$ cat src/rtl/conv_rx_pkg.sv
// Shared types and helpers for the RX byte-to-word packer.
// Defines the packer FSM states, the FIFO headroom rule and the eop byte-count encoding.
package conv_rx_pkg;

  typedef enum logic [1:0] {
    IDLE,
    PACK,
    DROP
  } state_e;

  // One FIFO entry is always held back so a truncating eop word can still be written.
  localparam int FIFO_RESERVE = 1;

  // Valid-byte field of an eop word: a completely full word encodes as 0.
  function automatic int calc_mod(input int nbytes, input int data_bytes);
    return nbytes % data_bytes;
  endfunction

endpackage

$ cat src/rtl/conv_rx_packer_if.sv
// Word stream leaving the RX packer: show-ahead valid/ready with frame markers.
interface conv_rx_packer_if #(
  parameter int DATA_BYTES = 8
);
  localparam int MOD_W = $clog2(DATA_BYTES);

  logic                    valid;
  logic                    ready;
  logic [DATA_BYTES*8-1:0] data;
  logic                    sop;
  logic                    eop;
  logic [MOD_W-1:0]        mod;
  logic                    err;

  modport master (output valid, data, sop, eop, mod, err, input ready);
  modport slave  (input valid, data, sop, eop, mod, err, output ready);

endinterface

$ cat src/rtl/conv_sync_fifo.sv
// Single-clock show-ahead FIFO; the head entry is visible whenever empty_o is low.
// Reports the number of free entries so the writer can reserve headroom.
module conv_sync_fifo #(
  parameter int WIDTH = 8,
  parameter int DEPTH = 16
) (
  input  logic                     clk_i,
  input  logic                     rst_i,
  input  logic                     wr_en_i,
  input  logic [WIDTH-1:0]         wr_data_i,
  input  logic                     rd_en_i,
  output logic [WIDTH-1:0]         rd_data_o,
  output logic                     empty_o,
  output logic [$clog2(DEPTH):0]   free_o
);
  localparam int AW = $clog2(DEPTH);
  localparam logic [AW:0] DEPTH_V = (AW+1)'(DEPTH);

  logic [WIDTH-1:0] mem_q [DEPTH];
  logic [AW:0]      wr_ptr_q;
  logic [AW:0]      rd_ptr_q;
  logic [AW:0]      used;
  logic             do_rd;

  assign used      = wr_ptr_q - rd_ptr_q;
  assign free_o    = DEPTH_V - used;
  assign empty_o   = (wr_ptr_q == rd_ptr_q);
  assign do_rd     = rd_en_i && !empty_o;
  assign rd_data_o = mem_q[rd_ptr_q[AW-1:0]];

  // NOTE: storage has no reset; the pointers alone define which entries are valid,
  // which keeps the array mappable onto plain RAM.
  always_ff @(posedge clk_i) begin
    if (wr_en_i) mem_q[wr_ptr_q[AW-1:0]] <= wr_data_i;
  end

  // NOTE: sequential state uses non-blocking assignments so every register sees pre-edge values.
  always_ff @(posedge clk_i or posedge rst_i) begin
    if (rst_i) begin
      wr_ptr_q <= '0;
      rd_ptr_q <= '0;
    end else begin
      if (wr_en_i) wr_ptr_q <= wr_ptr_q + (AW+1)'(1);
      if (do_rd)   rd_ptr_q <= rd_ptr_q + (AW+1)'(1);
    end
  end

endmodule

$ cat src/rtl/conv_rx_packer.sv
// Packs the enabled MAC byte stream into DATA_BYTES-wide words with sop/eop/mod/err,
// buffers them in a local FIFO and keeps saturating frame, runt and overflow counters.
module conv_rx_packer
  import conv_rx_pkg::*;
#(
  parameter int DATA_BYTES = 8,
  parameter int DEPTH      = 16,
  parameter int MIN_BYTES  = 1,
  parameter int CNT_W      = 16
) (
  input  logic              clk_mac_i,
  input  logic              rst_i,
  input  logic              clk_en_i,
  input  logic              in_valid_i,
  input  logic [7:0]        in_data_i,
  input  logic              in_last_i,
  input  logic              in_err_i,
  conv_rx_packer_if.master  out_if,
  output logic [CNT_W-1:0]  frm_cnt_o,
  output logic [CNT_W-1:0]  runt_cnt_o,
  output logic [CNT_W-1:0]  ovf_cnt_o
);
  localparam int MOD_W  = $clog2(DATA_BYTES);
  localparam int WORD_W = DATA_BYTES * 8;
  localparam int FREE_W = $clog2(DEPTH) + 1;

  typedef struct packed {
    logic [WORD_W-1:0] data;
    logic              sop;
    logic              eop;
    logic [MOD_W-1:0]  mod;
    logic              err;
  } word_t;

  state_e            state_q, state_d;
  logic [MOD_W-1:0]  idx_q, idx_d;
  logic [WORD_W-1:0] asm_q, asm_d, word;
  logic              err_q, err_d;
  logic              sop_pend_q, sop_pend_d;
  word_t             stage1_q, stage1_d, stage2_q;
  logic              push1_q, push1_d, push2_q;
  logic              frm_inc, runt_inc, ovf_inc;
  logic [CNT_W-1:0]  frm_q, runt_q, ovf_q;
  logic [FREE_W-1:0] fifo_free;
  logic              fifo_empty, pop;
  word_t             rd_word;
  logic              first, err_now, room_ok;
  logic [MOD_W:0]    nbytes;

  // Words still in the two-stage write pipeline already own a FIFO slot.
  assign room_ok = (int'(fifo_free) - int'(push1_q) - int'(push2_q)) > FIFO_RESERVE;

  // NOTE: every variable written here gets a default first so no path infers a latch.
  always_comb begin
    state_d    = state_q;
    idx_d      = idx_q;
    asm_d      = asm_q;
    err_d      = err_q;
    sop_pend_d = sop_pend_q;
    stage1_d   = stage1_q;
    push1_d    = 1'b0;
    frm_inc    = 1'b0;
    runt_inc   = 1'b0;
    ovf_inc    = 1'b0;
    first      = (state_q == IDLE) || sop_pend_q;
    err_now    = err_q | in_err_i;
    nbytes     = {1'b0, idx_q} + (MOD_W+1)'(1);
    word       = asm_q;
    for (int b = 0; b < DATA_BYTES; b++) begin
      if (idx_q == MOD_W'(b)) word[b*8 +: 8] = in_data_i;
    end

    if (clk_en_i && in_valid_i) begin
      unique case (state_q)
        IDLE, PACK: begin
          if (state_q == IDLE && !room_ok) begin
            ovf_inc = 1'b1;
            state_d = in_last_i ? IDLE : DROP;
          end else if (in_last_i) begin
            // Runts can only be seen before the first push since MIN_BYTES <= DATA_BYTES.
            if (first && int'(nbytes) < MIN_BYTES) begin
              runt_inc = 1'b1;
            end else begin
              push1_d       = 1'b1;
              stage1_d.data = word;
              stage1_d.sop  = first;
              stage1_d.eop  = 1'b1;
              stage1_d.mod  = MOD_W'(calc_mod(int'(nbytes), DATA_BYTES));
              stage1_d.err  = err_now;
              frm_inc       = 1'b1;
            end
            state_d    = IDLE;
            idx_d      = '0;
            asm_d      = '0;
            err_d      = 1'b0;
            sop_pend_d = 1'b0;
          end else if (int'(idx_q) == DATA_BYTES - 1) begin
            push1_d       = 1'b1;
            stage1_d.data = word;
            stage1_d.sop  = first;
            stage1_d.mod  = '0;
            idx_d         = '0;
            asm_d         = '0;
            sop_pend_d    = 1'b0;
            if (room_ok) begin
              stage1_d.eop = 1'b0;
              stage1_d.err = 1'b0;
              err_d        = err_now;
              state_d      = PACK;
            end else begin
              // Close the frame in the reserved slot and discard the rest of it.
              stage1_d.eop = 1'b1;
              stage1_d.err = 1'b1;
              ovf_inc      = 1'b1;
              err_d        = 1'b0;
              state_d      = DROP;
            end
          end else begin
            asm_d      = word;
            idx_d      = idx_q + MOD_W'(1);
            err_d      = err_now;
            sop_pend_d = first;
            state_d    = PACK;
          end
        end
        DROP: begin
          if (in_last_i) state_d = IDLE;
        end
        default: state_d = IDLE;
      endcase
    end
  end

  always_ff @(posedge clk_mac_i or posedge rst_i) begin
    if (rst_i) begin
      state_q    <= IDLE;
      idx_q      <= '0;
      asm_q      <= '0;
      err_q      <= 1'b0;
      sop_pend_q <= 1'b0;
      stage1_q   <= '0;
      push1_q    <= 1'b0;
      stage2_q   <= '0;
      push2_q    <= 1'b0;
    end else begin
      state_q    <= state_d;
      idx_q      <= idx_d;
      asm_q      <= asm_d;
      err_q      <= err_d;
      sop_pend_q <= sop_pend_d;
      stage1_q   <= stage1_d;
      push1_q    <= push1_d;
      stage2_q   <= stage1_q;
      push2_q    <= push1_q;
    end
  end

  always_ff @(posedge clk_mac_i or posedge rst_i) begin
    if (rst_i) begin
      frm_q  <= '0;
      runt_q <= '0;
      ovf_q  <= '0;
    end else begin
      if (frm_inc  && frm_q  != '1) frm_q  <= frm_q  + CNT_W'(1);
      if (runt_inc && runt_q != '1) runt_q <= runt_q + CNT_W'(1);
      if (ovf_inc  && ovf_q  != '1) ovf_q  <= ovf_q  + CNT_W'(1);
    end
  end

  conv_sync_fifo #(
    .WIDTH ($bits(word_t)),
    .DEPTH (DEPTH)
  ) u_fifo (
    .clk_i     (clk_mac_i),
    .rst_i     (rst_i),
    .wr_en_i   (push2_q),
    .wr_data_i (stage2_q),
    .rd_en_i   (pop),
    .rd_data_o (rd_word),
    .empty_o   (fifo_empty),
    .free_o    (fifo_free)
  );

  assign pop          = out_if.valid && out_if.ready;
  assign out_if.valid = !fifo_empty;
  assign out_if.data  = rd_word.data;
  assign out_if.sop   = rd_word.sop;
  assign out_if.eop   = rd_word.eop;
  assign out_if.mod   = rd_word.mod;
  assign out_if.err   = rd_word.err;

  assign frm_cnt_o  = frm_q;
  assign runt_cnt_o = runt_q;
  assign ovf_cnt_o  = ovf_q;

endmodule
$ cat src/flat_wrapper.sv
// flat-port wrapper written by rule: the top's interface ports become plain ports
module conv_rx_packer_flat import conv_rx_pkg::*;
#(
  parameter int DATA_BYTES = 8,
  parameter int DEPTH      = 16,
  parameter int MIN_BYTES  = 1,
  parameter int CNT_W      = 16
)
  (clk_mac_i, rst_i, clk_en_i, in_valid_i, in_data_i, in_last_i, in_err_i, frm_cnt_o, runt_cnt_o, ovf_cnt_o, out_if_valid, out_if_data, out_if_sop, out_if_eop, out_if_mod, out_if_err, out_if_ready);
  conv_rx_packer_if #(.DATA_BYTES(DATA_BYTES)) out_if_i ();
  input  logic clk_mac_i;
  input  logic rst_i;
  input  logic clk_en_i;
  input  logic in_valid_i;
  input  logic [7:0] in_data_i;
  input  logic in_last_i;
  input  logic in_err_i;
  output logic [CNT_W-1:0] frm_cnt_o;
  output logic [CNT_W-1:0] runt_cnt_o;
  output logic [CNT_W-1:0] ovf_cnt_o;
  output wire logic [$bits(out_if_i.valid)-1:0] out_if_valid;
  output wire logic [$bits(out_if_i.data)-1:0] out_if_data;
  output wire logic [$bits(out_if_i.sop)-1:0] out_if_sop;
  output wire logic [$bits(out_if_i.eop)-1:0] out_if_eop;
  output wire logic [$bits(out_if_i.mod)-1:0] out_if_mod;
  output wire logic [$bits(out_if_i.err)-1:0] out_if_err;
  input wire logic [$bits(out_if_i.ready)-1:0] out_if_ready;
  assign out_if_valid = out_if_i.valid;
  assign out_if_data = out_if_i.data;
  assign out_if_sop = out_if_i.sop;
  assign out_if_eop = out_if_i.eop;
  assign out_if_mod = out_if_i.mod;
  assign out_if_err = out_if_i.err;
  assign out_if_i.ready = out_if_ready;
  conv_rx_packer #(.DATA_BYTES(DATA_BYTES), .DEPTH(DEPTH), .MIN_BYTES(MIN_BYTES), .CNT_W(CNT_W)) u_core (.clk_mac_i(clk_mac_i), .rst_i(rst_i), .clk_en_i(clk_en_i), .in_valid_i(in_valid_i), .in_data_i(in_data_i), .in_last_i(in_last_i), .in_err_i(in_err_i), .out_if(out_if_i), .frm_cnt_o(frm_cnt_o), .runt_cnt_o(runt_cnt_o), .ovf_cnt_o(ovf_cnt_o));
endmodule
$ cat config.mk
export PLATFORM = asap7
export DESIGN_NAME = conv_rx_packer_flat
export DESIGN_NICKNAME = d
export VERILOG_FILES = /design/src/rtl/conv_rx_pkg.sv /design/src/rtl/conv_rx_packer_if.sv /design/src/rtl/conv_sync_fifo.sv /design/src/rtl/conv_rx_packer.sv /design/src/flat_wrapper.sv
export SDC_FILE = /design/constraint.sdc
export NUM_CORES = 1
export LEC_CHECK = 0
export CAP_MARGIN = 20
export CORE_MARGIN = 0.5
export CORE_UTILIZATION = 57
export CORNER = TC
export CTS_CLUSTER_DIAMETER = 10
export DETAILED_ROUTE_END_ITERATION = 12
export DONT_BUFFER_PORTS = 1
export GPL_TIMING_DRIVEN = 0
export HOLD_SLACK_MARGIN = 5.0
export PLACE_DENSITY = 0.78
export SYNTH_ARGS = -nofsm -noshare
export SYNTH_HDL_FRONTEND = slang
export SYNTH_HIERARCHICAL = 1
export SYNTH_MINIMUM_KEEP_SIZE = 0
export SYNTH_SLANG_ARGS = --single-unit
$ cat constraint.sdc
# times in ps, capacitances in fF
create_clock -name clk_mac_i -period 847 [get_ports clk_mac_i]
set_input_delay 169.4 -clock clk_mac_i [delete_from_list [all_inputs] [get_ports clk_mac_i]]
set_output_delay 169.4 -clock clk_mac_i [all_outputs]
set_load 0.5 [all_outputs]
Word-level counts from Yosys, hierarchy flattened
Memory sizes are Yosys's and may differ from the RTL's.
Cells that the tools add are included.

word-level totals
  word-level logic and storage cells = 122
  memory bits (writable) = 1120
  bits in registers = 271
  output and inout port bits = 119
  memories kept = 1
  input bits = 15

operators by class
  reduce and logical (&&, ||, !) cells = 18
  multiplexer cells = 50
  eq/ne operators = 16
  order comparisons = 2
  $add $sub $neg = 11
  bitwise gates (word level) = 2

memories
  name                 depth  bits a word  read ports  clocked after memory_dff  wr ports  line                  text
  u_core.u_fifo.mem_q  16     70           1           0                         1         conv_sync_fifo.sv:19  logic [WIDTH-1:0] mem_q [DEPTH];

operators by type and width
  kind                   number
  $mux 70                3
  $mux 64                2
  $mux 8                 8
  $add 16x1->16 const B  3
  $ne 16x16->1 const B   3
  $gt 32x2->1 const B    1
  $sub 32x2->32          1
  $mux 1                 28
  $eq 3x3->1 const B     4
  $mux 2                 6
  $add 5x1->5 const B    2
  $logic_and 1x1->1      8
  $eq 3x1->1 const B     2
  $eq 3x2->1 const B     2
  $mux 3                 2
  $sub 5x1->6            1
  $eq 5x5->1             1
  $reduce_and 5->1       1
  $sub 5x5->5            1
  $sub 5x5->5 const A    1
  $add 3x1->4 const B    1
  $lt 4x1->1 const B     1
  $ne 2x2->1 const B     2
  $pmux 2 s2             1
  other kinds (13)       14

Logic depth before layout (Yosys ltp)
Gate-level depths: netlist (run 1).

  depth in word-level cells = 12
  depth in mapped cells = 14
  depth with buffers taken out = 11

By module
The synthesis (run 1) kept the hierarchy.

by module, submodules not included
  module          cells each  area an instance (sq um)  times used
  conv_sync_fifo  5584        756.994                   1
  conv_rx_packer  1010        156.035                   1

Worst setup path after synthesis (run 1)
OpenSTA, ideal clock, no wires.

  path kind = reg2reg
  from = reg u_core.u_fifo.rd_ptr_q[1]
  to = reg u_core/stage1_q[10] (netlist bit)
  data required time = 821.2 ps
  buffers on the path = 5
  setup slack = 352.3 ps
  cell stages (with the launch flop) = 15
  data arrival time = 468.9 ps
  cells stage by stage = DFFASRHQNx1 BUFx3 INVx1 BUFx2 BUFx2 BUFx3 FAx1 INVx1 OA211x2 OR4x2 NAND3x1 INVx2 BUFx3 OA211x2 AOI21x1

between the ends
  cells in the longest elaborated chain, start to end = 9

ends and longest elaborated chain
  item                        line                   text
  start, declared             conv_sync_fifo.sv:21   logic [AW:0] rd_ptr_q;
  start signal, assigned      conv_sync_fifo.sv:44   if (do_rd) rd_ptr_q <= rd_ptr_q + (AW+1)'(1);
  $sub 5x5->5                 conv_sync_fifo.sv:25   assign used = wr_ptr_q - rd_ptr_q;
  $sub 5x5->5                 conv_sync_fifo.sv:26   assign free_o = DEPTH_V - used;
  net u_core.fifo_free[1]     conv_rx_packer.sv:44   logic [FREE_W-1:0] fifo_free;
  $sub 5x1->6                 conv_rx_packer.sv:51   assign room_ok = (int'(fifo_free) - int'(push1_q) - int'(push2_q)) > FIFO_RESERVE;
  $sub 32x2->32               conv_rx_packer.sv:51
  $gt 32x2->1                 conv_rx_packer.sv:51
  $logic_not 1->1             conv_rx_packer.sv:76   if (state_q == IDLE && !room_ok) begin
  $logic_and 1x1->1           conv_rx_packer.sv:76
  $not 1->1 (no line)         n/a
  $reduce_and 5->1 (no line)  n/a
  end signal, assigned        conv_rx_packer.sv:151  stage1_q <= stage1_d;
  end, declared               conv_rx_packer.sv:40   word_t stage1_q, stage1_d, stage2_q;

The timed path passes the listed nets, and every way through them passes these cells.
A chain may end at the register's enable or synchronous reset.

Worst setup path in the final report (run 1)
  from = reg u_core.u_fifo.rd_ptr_q[1]
  to = reg u_core/stage1_q[58] (netlist bit)

The elaborated chain is that of the path after synthesis.

==> results.md, run 1 <==
- The count of nets after finishing is 6959.
- The maximum single-stage delay on the critical path is 96 ps.
- Headroom to the max-slew limit came out at about two thirds.
- The via total after detailed routing is 62.3k.
- The cell with the largest stage delay on the worst path is FAx1_ASAP7_75t_R.
- In the detailed route, the total length drawn on M3 is 11.6 mm.
- Once layout is complete, the cells apart from fillers number 7376.
- The number of pins with negative max-slew slack in the final report is 0.
- The number of antenna diodes in the final layout is 0.
- Power comes to around 9.2 mW.
- Buffers added to address setup during post-CTS repair amount to 0.
- The detailed router put a total of 7.90 mm of wire on M2.
- For this run, the number of Yosys warnings is 34.
- The worst-case hold slack is roughly 40 ps.
- After detailed routing, the number of remaining DRC violations is 0.
- The number of buffers between clock root and the deepest sink is 3.
- The number of max-capacitance violations reported is 0.
- After detailed routing, the average wire length per cell comes to 3.20 um.
- CTS saw 1375 sinks.
- The clock slew at the register clock pins of the worst setup and hold paths is 18 ps.
- Before antenna repair, the detailed router went through 4 iterations.
- The die is 41.0 um tall.
- The wire length after detailed routing is 23.6 mm.
- In the post-synthesis netlist, the biggest area contributors are DFFHQNx1_ASAP7_75t_R (36%), AO21x1_ASAP7_75t_R (15%), NOR2x1_ASAP7_75t_R (11%).
- The mean area per synthesized cell is 0.138 sq um.
- The fraction of synthesized cell area taken by the top area cell type is 35.8%.
- The post-place instance area is 937 sq um.
- At the end of routability-driven placement, the weighted congestion stood at 0.615.
- The run finished with clean final reports.
- The register area share after synthesis is between 40% and 50%.
- After filler insertion, the fill cell instance count of the layout stands at 7881.
- The kind of cell adding the most delay to the critical path is buffers and inverters.
- STA puts the critical path data arrival time at approximately 750 ps.
- Setup repair after global routing left no endpoint under its margin.
- The area growth from synthesis to layout is 6.27%.
- The floorplan row count is approximately 150.
- The final total negative setup slack is 0 ps.
- The I/O pin count is 134.
- AO21x1_ASAP7_75t_R is the most common cell in the netlist.
- The number of H-tree levels is 3.
- The critical path's most frequent cell is BUFx3_ASAP7_75t_R.
- Once the floorplan was initialized, standard cells occupied 57.2% of the core.
- At the pin with the least slew margin, the transition time is 110 ps.
- Prior to clock tree synthesis, the placed netlist has a worst setup slack of 209 ps.
- After synthesis, the most frequently instantiated cells are AO21x1_ASAP7_75t_R (1520), NOR2x1_ASAP7_75t_R (1153), DFFHQNx1_ASAP7_75t_R (1120).
- Setup violations remaining at the end of the flow were counted as 0.
- In this run the power density over the cells is 9480 mW/mm^2.
- After detailed placement, the design holds a cell count of between 7k and 8k.
- The largest total area in the synthesized netlist belongs to DFFHQNx1_ASAP7_75t_R.
- With fillers left out, the area of the finished cells amounts to 970 sq um.
- The via count of the first global-routing pass is about 54k.
- TritonCTS created 75 clock buffers.
- Measured along the x axis, the die boundary spans 41.0 um.
- The clock latency of the later-clocked register in the worst-skew pair is 112 ps.
- The number of instances in the synthesized netlist is 6594.
- The path class of the tightest hold or removal check is flop to flop.
- Summed over all nets, wire length on M4 after detailed routing comes to 3.58 mm.
- The final core area utilization is between 60% and 70%.
- The worst clock skew is approximately 13 ps.
- The overall die area is 0.00168 sq mm.
- The worst setup path is captured at a flop.
- In the synthesized netlist the async set-or-reset flop fraction comes to 18.5%.
- Of the available clock period, the critical path in the final layout requires 78.6%.
- The leakage power figure is 821 nW.
- Traced cell by cell, the critical path runs through BUFx3 > INVx1 > BUFx2 > BUFx2 > BUFx3 > FAx1 > INVx1 > OA211x2 > OR4x2 > NAND3x1 > INVx2 > BUFx3 > OA211x2 > AOI21x1.
- The clock tree from TritonCTS is built.
- Across all setup checks in the final design, the least slack found is 181 ps.
- The combined global-route utilization of all metal layers is 16.5%.
- Entering global routing, the biggest net connects 65 pins.
- The ratio of cells with drive above 1 in the final layout is 26.5%.
- The clock root buffer is BUFx8_ASAP7_75t_R.
- For this run the aggregate overflow at the end of global routing stands at 0.
- The cell area that synthesis handed to floorplanning was 913 sq um.
- Along the worst path, the maximum fanout reaches 10.
- The placed wire-length estimate after detailed placement is 17.2 mm.
- The post-detailed-route via-to-cell ratio is 8.45.
- The top flip-flop cell by instance count after synthesis is DFFHQNx1_ASAP7_75t_R.
- The element type at the critical path start is a flop.
- In this run, post-CTS hold repair placed 0 buffers.
- Once the clock tree was built, the resizer swapped 0 gates to a different size.
- The count of final hold-check violations is 0.
- After layout, the minimum clock period comes to 666 ps.
- The worst setup path category is flop to flop.
- Timing would allow up to ~1.5 GHz.
- The synthesized netlist contains 45 unique library cells.
- The detail route stage leaves a number of antenna-violating nets equal to 0.
- The first global-routing pass estimated 33.6 mm of wire.
- The worst path buffer plus inverter count is 8.
- The number of violations reported at the end of detailed-routing iteration 0 is 1519.
- The core region is 0.00160 sq mm.
- The maximum resistive drop on vdd is 4090 uV.
- The count of buffers added on input and output ports is 0.
- For the worst setup path, the data required time is ~930 ps.
- Synthesis inferred 1375 register bits.
[cells by family after synthesis]
logic type / after synthesis / share of synthesized area [%]
fa+ha+maj: 2 / 0.0367
other cells: 3 / 0.0144
buf+inv: 888 / 7.17
compound gates: 2299 / 26.1
xor+xnor: 43 / 0.770
simple gates: 1984 / 19.6
flops: 1375 / 46.4
[report_power, final]
part           total (mW)  internal, mW  switching [mW]
sequential           3.67          3.17           0.495
clock                1.43         0.730           0.699
combinational        4.10          1.94            2.17
total                9.20          5.84            3.36
[flip-flops by register name, summed over array words and instances (netlist names), 2 cells and up]
signal,flops
u_core/ovf_cnt_o,16
u_core/asm_q,64
u_core/stage2_q,70
u_core/u_fifo/wr_ptr_q,5
u_core/frm_cnt_o,16
u_core/u_fifo/rd_ptr_q,5
u_core/stage1_q,70
u_core/u_fifo/mem_q,1120
u_core/idx_q,3
u_core/state_q,2
[worst paths after layout]
kind / start / end / slack [ps] / depth (start not counted)
min in group asynchronous: rst_i / u_core/asm_q[4]$_DFFE_PP0P_ / 55 / 1
worst max-delay path: u_core/u_fifo/rd_ptr_q[1]$_DFFE_PP0P_ / u_core/stage1_q[58]$_DFFE_PP0P_ / 181 / 14
worst min register to register: u_core/stage1_q[65]$_DFFE_PP0P_ / u_core/stage2_q[65]$_DFF_PP0_ / 40 / 1
max in group asynchronous: rst_i / u_core/stage1_q[64]$_DFFE_PP0P_ / 646 / 3
worst max register to register: u_core/u_fifo/rd_ptr_q[1]$_DFFE_PP0P_ / u_core/stage1_q[58]$_DFFE_PP0P_ / 181 / 14
worst min-delay path: u_core/stage1_q[65]$_DFFE_PP0P_ / u_core/stage2_q[65]$_DFF_PP0_ / 40 / 1
[cell type report]
cell class,count,area [sq um],share of cell area (%)
Multi-Input combinational cell,4328,424,43.7
Timing Repair Buffer,4,1.63,0.168
Tap cell,371,10.8,1.11
Clock buffer,117,29.2,3.01
Sequential cell,1375,423,43.6
Tie cell,271,11.9,1.22
Clock inverter,22,3.88,0.400
Inverter,256,11.3,1.17
Buffer,632,54.2,5.58
[worst reg2reg max path: cells and delay by family (launching register included)]
family | cells | stage delay (ps)
flip-flops | 1 | 57
adder cells (fa/ha/maj) | 1 | 98
AO/OA/AOI/OAI | 3 | 107
AND/OR/NAND/NOR | 2 | 85
buffers and inverters | 8 | 290
[placed cells by master (no fill, tap or decap), types with 9 or more instances in the layout]
cell type and instances:
XNOR2x1_ASAP7_75t_R 9, OR3x1_ASAP7_75t_R 48, NOR3x1_ASAP7_75t_R 51, AOI211x1_ASAP7_75t_R 186, AOI21x1_ASAP7_75t_R 74, OR2x2_ASAP7_75t_R 282, DFFHQNx1_ASAP7_75t_R 1120, BUFx4f_ASAP7_75t_R 21
INVx3_ASAP7_75t_R 9, AND2x2_ASAP7_75t_R 302, BUFx3_ASAP7_75t_R 142, AO21x1_ASAP7_75t_R 1520, NAND2x1_ASAP7_75t_R 96, INVx1_ASAP7_75t_R 252, DFFASRHQNx1_ASAP7_75t_R 255, OA22x2_ASAP7_75t_R 47
TIEHIx1_ASAP7_75t_R 255, OAI21x1_ASAP7_75t_R 9, NOR2x1_ASAP7_75t_R 1153, TIELOx1_ASAP7_75t_R 16, OA31x2_ASAP7_75t_R 23, AO32x1_ASAP7_75t_R 60, BUFx16f_ASAP7_75t_R 69, XNOR2x2_ASAP7_75t_R 31
BUFx2_ASAP7_75t_R 461, OA21x2_ASAP7_75t_R 70, OA211x2_ASAP7_75t_R 305, OR4x1_ASAP7_75t_R 12, BUFx8_ASAP7_75t_R 9, BUFx10_ASAP7_75t_R 11, AND3x1_ASAP7_75t_R 20, BUFx12f_ASAP7_75t_R 28
[layer usage]
metal	track usage [%]	vias up	share of wire, %
M1	-	22542	-
M2	38.0	34269	33
M3	34.6	5080	49
M4	5.60	395	15
M5	2.46	19	2.1
M6	0	6	0.030
M7	0	-	0.025
Note: power is estimated with default switching activity, not from simulation.
==> run 2, diff against run 1 <==
- clock period: 847 -> 599 ps (I/O delays scaled with it)
==> run 2 against run 1 <==
- clock-buffer cell count is 3 lower
- sequential cell count did not move
- total power is 41% higher
- final cell count shrank 0.11%
- worst setup slack lost 180 ps
- core utilization down 0.078 points
- critical endpoint is now u_core/stage1_q[15]$_DFFE_PP0P_
- largest cell class unchanged
==> results.md, run 2 (synthesis results as in run 1) <==
- The total M4 wirelength after detailed routing is 3.40 mm (was 3.58 mm).
- The worst-path maximum fanout is 28 (was 10).
- The top achievable clock speed is 1.67 GHz (was 1.50 GHz).
- The post-layout total power is 13.0 mW (was 9.20 mW).
- The layout-stage area growth over the synthesis result was 6.14% (was 6.27%).
- RSZ-0062 raised after global routing: no (unchanged).
- The average wire per standard cell is 3.18 um (was 3.20 um).
- The post-detailed-route via-to-cell ratio is 8.39 (was 8.45).
- The capture instance of the worst register-to-register path is u_core/stage1_q[15]$_DFFE_PP0P_ (was u_core/stage1_q[58]$_DFFE_PP0P_).
- The wire length of the first global-routing pass is 33.2 mm (was 33.6 mm).
- The largest net degree at the start of global routing came to 104 (was 65).
- The power share of the combinational group was 44.5% (was 44.6%).
- The overall die area came to 0.00168 sq mm (unchanged).
- The worst-case hold slack is 17.8 ps (was 40.0 ps).
- The element type at the critical path start is a flop (unchanged).
- The kind of cell adding the most delay to the critical path is buffers and inverters (unchanged).
- The combined global-route utilization of all metal layers came to 16.4% (was 16.5%).
- The final number of setup-violating endpoints came to 0 (unchanged).
- The number of flip-flops under the largest register name came to 1120 (unchanged).
- The buffers inserted during post-CTS setup optimization is 0 (unchanged).
- The number of H-tree levels was 3 (unchanged).
- The slew at the pin with the worst max-slew slack is 133 ps (was 110 ps).
- The clock tree from TritonCTS was built (unchanged).
- The setup slack of the most critical reg-to-reg path was 0.5 ps (was 181 ps).
- The design internal power is 8.29 mW (was 5.84 mW).
- Commonest non-fill, non-tap cells in the layout: AO21x1_ASAP7_75t_R (1520), NOR2x1_ASAP7_75t_R (1153), DFFHQNx1_ASAP7_75t_R (1120) (unchanged).
- Critical Path, Cell by Cell: BUFx3 > INVx1 > BUFx3 > FAx1 > INVx1 > OA211x2 > OR4x2 > NAND3x1 > BUFx3 > BUFx2 > OA21x2 (was BUFx3 > INVx1 > BUFx2 > BUFx2 > BUFx3 > FAx1 > INVx1 > OA211x2 > OR4x2 > NAND3x1 > INVx2 > BUFx3 > OA211x2 > AOI21x1).
- The capture endpoint of the worst hold path was u_core/state_q[1]$_DFFE_PP0P_ (was u_core/stage2_q[65]$_DFF_PP0_).
- The minimum period implied by the final worst setup slack is 598 ps (was 666 ps).
- The final core area utilization was 60.7% (was 60.8%).
- The number of buffers between clock root and the deepest sink is 3 (unchanged).
- The commonest non-fill, non-tap cell in the layout is AO21x1_ASAP7_75t_R (unchanged).
- The part of the cycle the worst path needs came to 99.9% (was 78.6%).
- The number of pins with negative max-slew slack in the final report is 0 (unchanged).
- The number of I/O port buffers came to 0 (unchanged).
- The number of buffers inserted during clock tree synthesis is 75 (unchanged).
- The type of the worst min-delay path is primary input to flop (was flop to flop).
- The floorplan die height is 41.0 um (unchanged).
- The arrival time of the worst setup path is 682 ps (was 749 ps).
- The number of violations reported at the end of detailed-routing iteration 0 is 1576 (was 1519).
- The critical path data required time is 683 ps (was 930 ps).
- The clock root buffer is BUFx8_ASAP7_75t_R (unchanged).
- The die width came to 41.0 um (unchanged).
- The I/O pin count is 134 (unchanged).
- The worst clock skew is 11.8 ps (was 13.3 ps).
- The global routing usage on M3 is 34.4% (was 34.6%).
- The relative slew slack is 58.5% (was 65.6%).
- The maximum resistive drop on vdd is 5570 uV (was 4090 uV).
- The floorplan row count came to 148 (unchanged).
- The number of search-and-repair iterations in the first detailed-routing pass was 6 (was 4).
- The critical path endpoint category is a flop (unchanged).
- The ratio of cells with drive above 1 in the final layout is 26.4% (was 26.5%).
- The routed length on M3 is 11.5 mm (was 11.6 mm).
- Result of the run: completed (unchanged).
- The count of antenna-violating nets left after detailed routing is 0 (unchanged).
- The total congestion overflow after global routing is 0 (unchanged).
- The total stage count of the critical path is 11 (was 14).
- The number of clock sinks was 1375 (unchanged).
- The cell with the largest stage delay on the worst path is FAx1_ASAP7_75t_R (unchanged).
- The count of final hold-check violations is 0 (unchanged).
- The number of max-capacitance violations reported was 0 (unchanged).
- The leakage power figure is 821 nW (about the same).
- The count of nets after finishing came to 6956 (was 6959).
- The switching component of the power came to 4.73 mW (was 3.36 mW).
- The starting density of the core is 57.2% (unchanged).
- The count of antenna diodes in the layout was 0 (unchanged).
- The routing layer with the top usage in global route is M2 (unchanged).
- The finished layout cell area is 969 sq um (was 970 sq um).
- The placed wire-length estimate after detailed placement is 17.2 mm (about the same).
- The worst setup path category is flop to flop (unchanged).
- The via total after detailed routing is 61.8k (was 62.3k).
- The clock slew at the register clock pins of the worst setup and hold paths was 17 ps (was 18 ps).
- The wire length after detailed routing is 23.5 mm (was 23.6 mm).
- The share of total power in sequential cells was 39.9% (about the same).
- The via count of the first global-routing pass came to 54.1k (was 54.3k).
- The count of filler cells inserted in the layout is 7826 (was 7881).
- The count of cells along the worst register-to-register path is 11 (was 14).
- The power share of the clock group was 15.6% (was 15.5%).
- The final weighted congestion in routability-driven placement was 0.621 (was 0.615).
- The switching share of power is 36.3% (was 36.5%).
- The global routing M2 resource utilization was 37.1% (was 38.0%).
- The area of the core came to 0.00160 sq mm (unchanged).
- The power density over cell area is 13400 mW/mm^2 (was 9480 mW/mm^2).
- The worst path buffer plus inverter count is 6 (was 8).
- The wire length on M2 came to 7.94 mm (was 7.90 mm).
- The maximum single-stage delay on the critical path is 116 ps (was 96 ps).
- The cell depth of the worst hold path is 2 (was 1).
- The M4 capacity usage during global routing is 5.59% (was 5.60%).
- The post-place instance area is 937 sq um (about the same).
- The critical path's most frequent cell is BUFx3_ASAP7_75t_R (unchanged).
- The worst flop-to-flop path startpoint is u_core/u_fifo/rd_ptr_q[1]$_DFFE_PP0P_ (unchanged).
- The DRC violation count after routing was 0 (unchanged).
- The source of the worst hold timing path is in_last_i (was u_core/stage1_q[65]$_DFFE_PP0P_).
- The clock latency of the later-clocked register in the worst-skew pair is 109 ps (was 112 ps).
==> run 2: repair_timing <==
| item | 4_1_cts | 5_1_grt |
|---|---|---|
| pin swaps | 1 | 1 |
| endpoints found under the hold margin | 59 | 0 |
| endpoints found under the setup margin | 193 | 119 |
| hold buffers | 2 | 0 |
| gates resized for setup | 3 | 2 |
==> run 2: worst register-to-register path: stages, from the launching register on <==
cell and delay [ps]:
DFFASRHQNx1_ASAP7_75t_R 56, BUFx3_ASAP7_75t_R 30, INVx1_ASAP7_75t_R 20, BUFx3_ASAP7_75t_R 67, FAx1_ASAP7_75t_R 122, INVx1_ASAP7_75t_R 26, OA211x2_ASAP7_75t_R 46, OR4x2_ASAP7_75t_R 58
NAND3x1_ASAP7_75t_R 27, BUFx3_ASAP7_75t_R 36, BUFx2_ASAP7_75t_R 51, OA21x2_ASAP7_75t_R 34
==> run 2: cell type report <==
| class | instances | area (sq um) | area share (%) |
|---|---|---|---|
| inverters | 256 | 11.4 | 1.18 |
| plain buffers | 629 | 54.0 | 5.57 |
| clock buffers | 114 | 30.1 | 3.10 |
| tie cells | 271 | 11.9 | 1.22 |
| flip-flops and latches | 1375 | 423 | 43.7 |
| clock inverters | 20 | 2.49 | 0.257 |
| multi-input cells | 4328 | 424 | 43.8 |
| repair buffers | 4 | 1.02 | 0.105 |
| well taps | 371 | 10.8 | 1.12 |
==> run 2: worst max path at each step <==
stage                                                     start                         endpoint  slack, ps
after floorplan           u_core/u_fifo/rd_ptr_q[1]$_DFFE_PP0P_  u_core/stage1_q[10]$_DFFE_PP0P_        104
after CTS                 u_core/u_fifo/rd_ptr_q[0]$_DFFE_PP0P_  u_core/stage1_q[57]$_DFFE_PP0P_          2
after global routing      u_core/u_fifo/rd_ptr_q[1]$_DFFE_PP0P_  u_core/stage1_q[59]$_DFFE_PP0P_          3
after global placement    u_core/u_fifo/rd_ptr_q[1]$_DFFE_PP0P_  u_core/stage1_q[57]$_DFFE_PP0P_        -34
after detailed placement  u_core/u_fifo/rd_ptr_q[1]$_DFFE_PP0P_  u_core/stage1_q[60]$_DFFE_PP0P_        -37
final                     u_core/u_fifo/rd_ptr_q[1]$_DFFE_PP0P_  u_core/stage1_q[15]$_DFFE_PP0P_        0.5
==> run 2: through the flow <==
| step | setup TNS, ps | cells | worst slack, ps |
|---|---|---|---|
| floorplan | 0 | 6862 | 104 |
| global placement | -2306 | 7233 | -34.0 |
| detailed placement | -2774 | 7235 | -37.4 |
| CTS | 0 | 7368 | 1.57 |
| global route | 0 | 7368 | 2.54 |
| finish | 0 | 7368 | 0.536 |
==> run 2: routing by layer <==
metal	part of all wire, %	vias to the layer above
M4	14	377
M7	0.072	-
M3	49	4649
M1	-	22533
M2	34	34260
M5	2.4	14
M6	0.026	4
==> run 2: power groups by stage <==
stage	sequential, mW	clock (mW)	combinational, mW
final	5.19	2.03	5.79
after global routing	5.23	2.10	5.98
after CTS	5.18	2.03	5.72
after detailed placement	5.27	0	5.69
after global placement	5.26	0	5.64
after floorplan	5.16	0	4.72
==> run 3, diff against run 2 <==
- CORE_MARGIN: 0.5 -> not set
- PLACE_DENSITY: 0.78 -> 0.76
- SLEW_MARGIN: not set -> 20
==> run 3 against run 2 <==
- the run now ends with setup timing unresolved
- first-iteration DRC count is 3.0% lower
- sequential power hardly changed
- cell area hardly changed
- final cell count hardly changed
- sequential cell count stayed put
- clock skew is 0.26 ps lower
- maximum frequency is 0.85% lower
- via count is 0.34% higher
- critical path type unchanged
- critical endpoint is now u_core/stage1_q[59]$_DFFE_PP0P_
- largest cell class unchanged
- highest routed layer unchanged
==> results.md, run 3 (synthesis results as in run 1) <==
- The worst-case setup margin in the final layout is -4.59 ps (was 0.536 ps).
- The combined global-route utilization of all metal layers is 15.6% (was 16.4%).
- The element type at the critical path start is a flop (unchanged).
- The clock root buffer is BUFx8_ASAP7_75t_R (unchanged).
- The clock latency of the later-clocked register in the worst-skew pair came to 109 ps (about the same).
- The number of I/O port buffers is 0 (unchanged).
- The placed wire-length estimate after detailed placement was 17.3 mm (was 17.2 mm).
- The number of buffers between clock root and the deepest sink was 3 (unchanged).
- The final cell count without fillers is 7370 (was 7368).
- The number of H-tree levels came to 3 (unchanged).
- The capture endpoint of the worst hold path is u_core/stage1_q[1]$_DFFE_PP0P_ (was u_core/state_q[1]$_DFFE_PP0P_).
- Result of the run: complete, but fails checks (was completed).
- The worst flop-to-flop path startpoint is u_core/u_fifo/rd_ptr_q[1]$_DFFE_PP0P_ (unchanged).
- The leakage power figure was 820 nW (was 821 nW).
- The die width is 42.0 um (was 41.0 um).
- The count of antenna-violating nets left after detailed routing is 0 (unchanged).
- The floorplan row count is 147 (was 148).
- The critical path data required time is 681 ps (was 683 ps).
- The minimum period implied by the final worst setup slack is 604 ps (was 598 ps).
- The post-detailed-route via-to-cell ratio is 8.42 (was 8.39).
- The power density over cell area came to 13400 mW/mm^2 (about the same).
- The launch point of the worst path is u_core/u_fifo/rd_ptr_q[1]$_DFFE_PP0P_ (unchanged).
- The DRC violation count after routing is 0 (unchanged).
- The maximum single-stage delay on the critical path is 94 ps (was 116 ps).
- The final weighted congestion in routability-driven placement is 0.620 (was 0.621).
- The worst setup path category is flop to flop (unchanged).
- The count of filler cells inserted in the layout is 8007 (was 7826).
- The worst-path maximum fanout is 19 (was 28).
- The number of flip-flops under the largest register name is 1120 (unchanged).
- The via total after detailed routing is 62.1k (was 61.8k).
- The layout-stage area growth over the synthesis result is 6.17% (was 6.14%).
- The count of final hold-check violations is 0 (unchanged).
- The commonest non-fill, non-tap cell in the layout is AO21x1_ASAP7_75t_R (unchanged).
- The instance count after placement with tap cells included is 7232 (was 7235).
- The cell with the largest stage delay on the worst path is FAx1_ASAP7_75t_R (unchanged).
- The area of the core was 0.00159 sq mm (was 0.00160 sq mm).
- The relative slew slack is 51.7% (was 58.5%).
- The wire length after detailed routing came to 23.6 mm (was 23.5 mm).
- The cell depth of the worst hold path came to 1 (was 2).
- The number of violations reported at the end of detailed-routing iteration 0 is 1528 (was 1576).
- The count of antenna diodes in the layout was 0 (unchanged).
- The number of pins with negative max-slew slack in the final report was 0 (unchanged).
- The setup slack of the most critical reg-to-reg path is -5 ps (was 0.5 ps).
- The final number of setup-violating endpoints came to 13 (was 0).
- The total congestion overflow after global routing came to 0 (unchanged).
- The starting density of the core is 57.6% (was 57.2%).
- The count of cells along the worst register-to-register path is 13 (was 11).
- The worst clock skew is 11.5 ps (was 11.8 ps).
- The type of the worst min-delay path is primary input to flop (unchanged).
- The I/O pin count is 134 (unchanged).
- The wire length of the first global-routing pass is 33.4 mm (was 33.2 mm).
- The final total negative setup slack is -19.4 ps (was 0 ps).
- The checks that failed: setup timing.
- The via count of the first global-routing pass is 53.6k (was 54.1k).
- The overall die area came to 0.00177 sq mm (was 0.00168 sq mm).
- The maximum resistive drop on vdd is 6180 uV (was 5570 uV).
- The part of the cycle the worst path needs is 101% (was 99.9%).
- Commonest non-fill, non-tap cells in the layout: AO21x1_ASAP7_75t_R (1520), NOR2x1_ASAP7_75t_R (1153), DFFHQNx1_ASAP7_75t_R (1120) (unchanged).
- The largest net degree at the start of global routing is 92 (was 104).
- The worst setup slack after placement is -40.1 ps (was -37.4 ps).
- The capture instance of the worst register-to-register path is u_core/stage1_q[59]$_DFFE_PP0P_ (was u_core/stage1_q[15]$_DFFE_PP0P_).
- The source of the worst hold timing path is in_last_i (unchanged).
- The count of nets after finishing is 6958 (was 6956).
- The number of buffers inserted during clock tree synthesis is 76 (was 75).
- The clock tree from TritonCTS is built (unchanged).
- The average wire per standard cell is 3.20 um (was 3.18 um).
- Critical Path, Cell by Cell: BUFx3 > INVx1 > BUFx4f > BUFx4f > FAx1 > INVx1 > OA211x2 > OR4x2 > NAND3x1 > INVx2 > BUFx3 > OA211x2 > AOI21x1 (was BUFx3 > INVx1 > BUFx3 > FAx1 > INVx1 > OA211x2 > OR4x2 > NAND3x1 > BUFx3 > BUFx2 > OA21x2).
- The critical path endpoint category is a flop (unchanged).
- The number of clock sinks was 1375 (unchanged).
- The top achievable clock speed is 1.66 GHz (was 1.67 GHz).
- The ratio of cells with drive above 1 in the final layout is 26.5% (was 26.4%).
- The arrival time of the worst setup path was 686 ps (was 682 ps).
- The number of max-capacitance violations reported is 0 (unchanged).
- The number of search-and-repair iterations in the first detailed-routing pass came to 5 (was 6).
- The floorplan die height is 42.0 um (was 41.0 um).
- The slew at the pin with the worst max-slew slack is 155 ps (was 133 ps).
- The clock slew at the register clock pins of the worst setup and hold paths is 17 ps (about the same).
==> run 3: cell types whose count changed in the layout (fill, tap and decap cells not counted), sizes merged <==
cell and delta:
CKINVDC +3, INV +2
==> run 3: layout make-up <==
cell class	count	area (sq um)	share of cell area (%)
inverter	256	11.4	1.18
timing repair buffer	4	1.02	0.105
clock inverter	25	3.78	0.390
buffer	630	54.1	5.58
tie	271	11.9	1.22
tap	368	10.7	1.11
sequential	1375	423	43.7
multi-input combinational	4328	424	43.8
clock buffer	113	29.0	2.99
==> run 3: how the worst max path moves through the flow <==
stage	endpoint	slack [ps]	depth (start not counted)
3_5_place_dp	u_core/stage1_q[59]$_DFFE_PP0P_	-40	14
5_1_grt	u_core/stage1_q[9]$_DFFE_PP0P_	-0.09	13
3_3_place_gp	u_core/stage1_q[58]$_DFFE_PP0P_	-32	14
6_report	u_core/stage1_q[59]$_DFFE_PP0P_	-5	13
4_1_cts	u_core/stage1_q[59]$_DFFE_PP0P_	0.5	13
2_1_floorplan	u_core/stage1_q[10]$_DFFE_PP0P_	104	14
==> run 3: metal layers <==
| metal | routed length, um | GRT usage (%) | up-vias |
|---|---|---|---|
| M1 | - | - | 22541 |
| M2 | 8200 | 36.0 | 34587 |
| M3 | 11700 | 32.8 | 4587 |
| M4 | 3300 | 4.90 | 327 |
| M5 | 429 | 2.22 | 6 |
| M6 | 2 | 0.00350 | 2 |
| M7 | 11 | 0.0970 | - |
==> run 3: repair_timing <==
item	4_1_cts	5_1_grt
hold buffers	2	0
setup buffers	0	0
pin swaps	1	1
resized for setup	3	4
hold endpoints to repair	55	0
setup endpoints to repair	202	106
==> run 3: stage by stage <==
step | hold slack (ps) | power [mW] | utilization [%] | cell area (sq um)
5_1_grt | 9.42 | 13.3 | 61.1 | 969
3_3_place_gp | 50.8 | 10.9 | 59.0 | 935
6_report | 20.1 | 13.0 | 61.1 | 969
4_1_cts | 6.40 | 12.9 | 61.1 | 969
3_5_place_dp | 50.5 | 11.0 | 59.0 | 936
2_1_floorplan | 48.1 | 9.88 | - | 925
==> run 3: worst max-delay path, delay by kind of cell, from the launching register on <==
kind | cells | cell delay, ps
simple gates | 2 | 86
fa+ha+maj | 1 | 94
compound gates | 3 | 105
buf+inv | 7 | 223
flops | 1 | 58
==> run 3: power by group <==
| part | internal [mW] | switching (mW) | leakage, nW |
|---|---|---|---|
| sequential | 4.49 | 0.701 | 289 |
| combinational | 2.74 | 3.07 | 484 |
| clock | 1.03 | 0.979 | 47.8 |
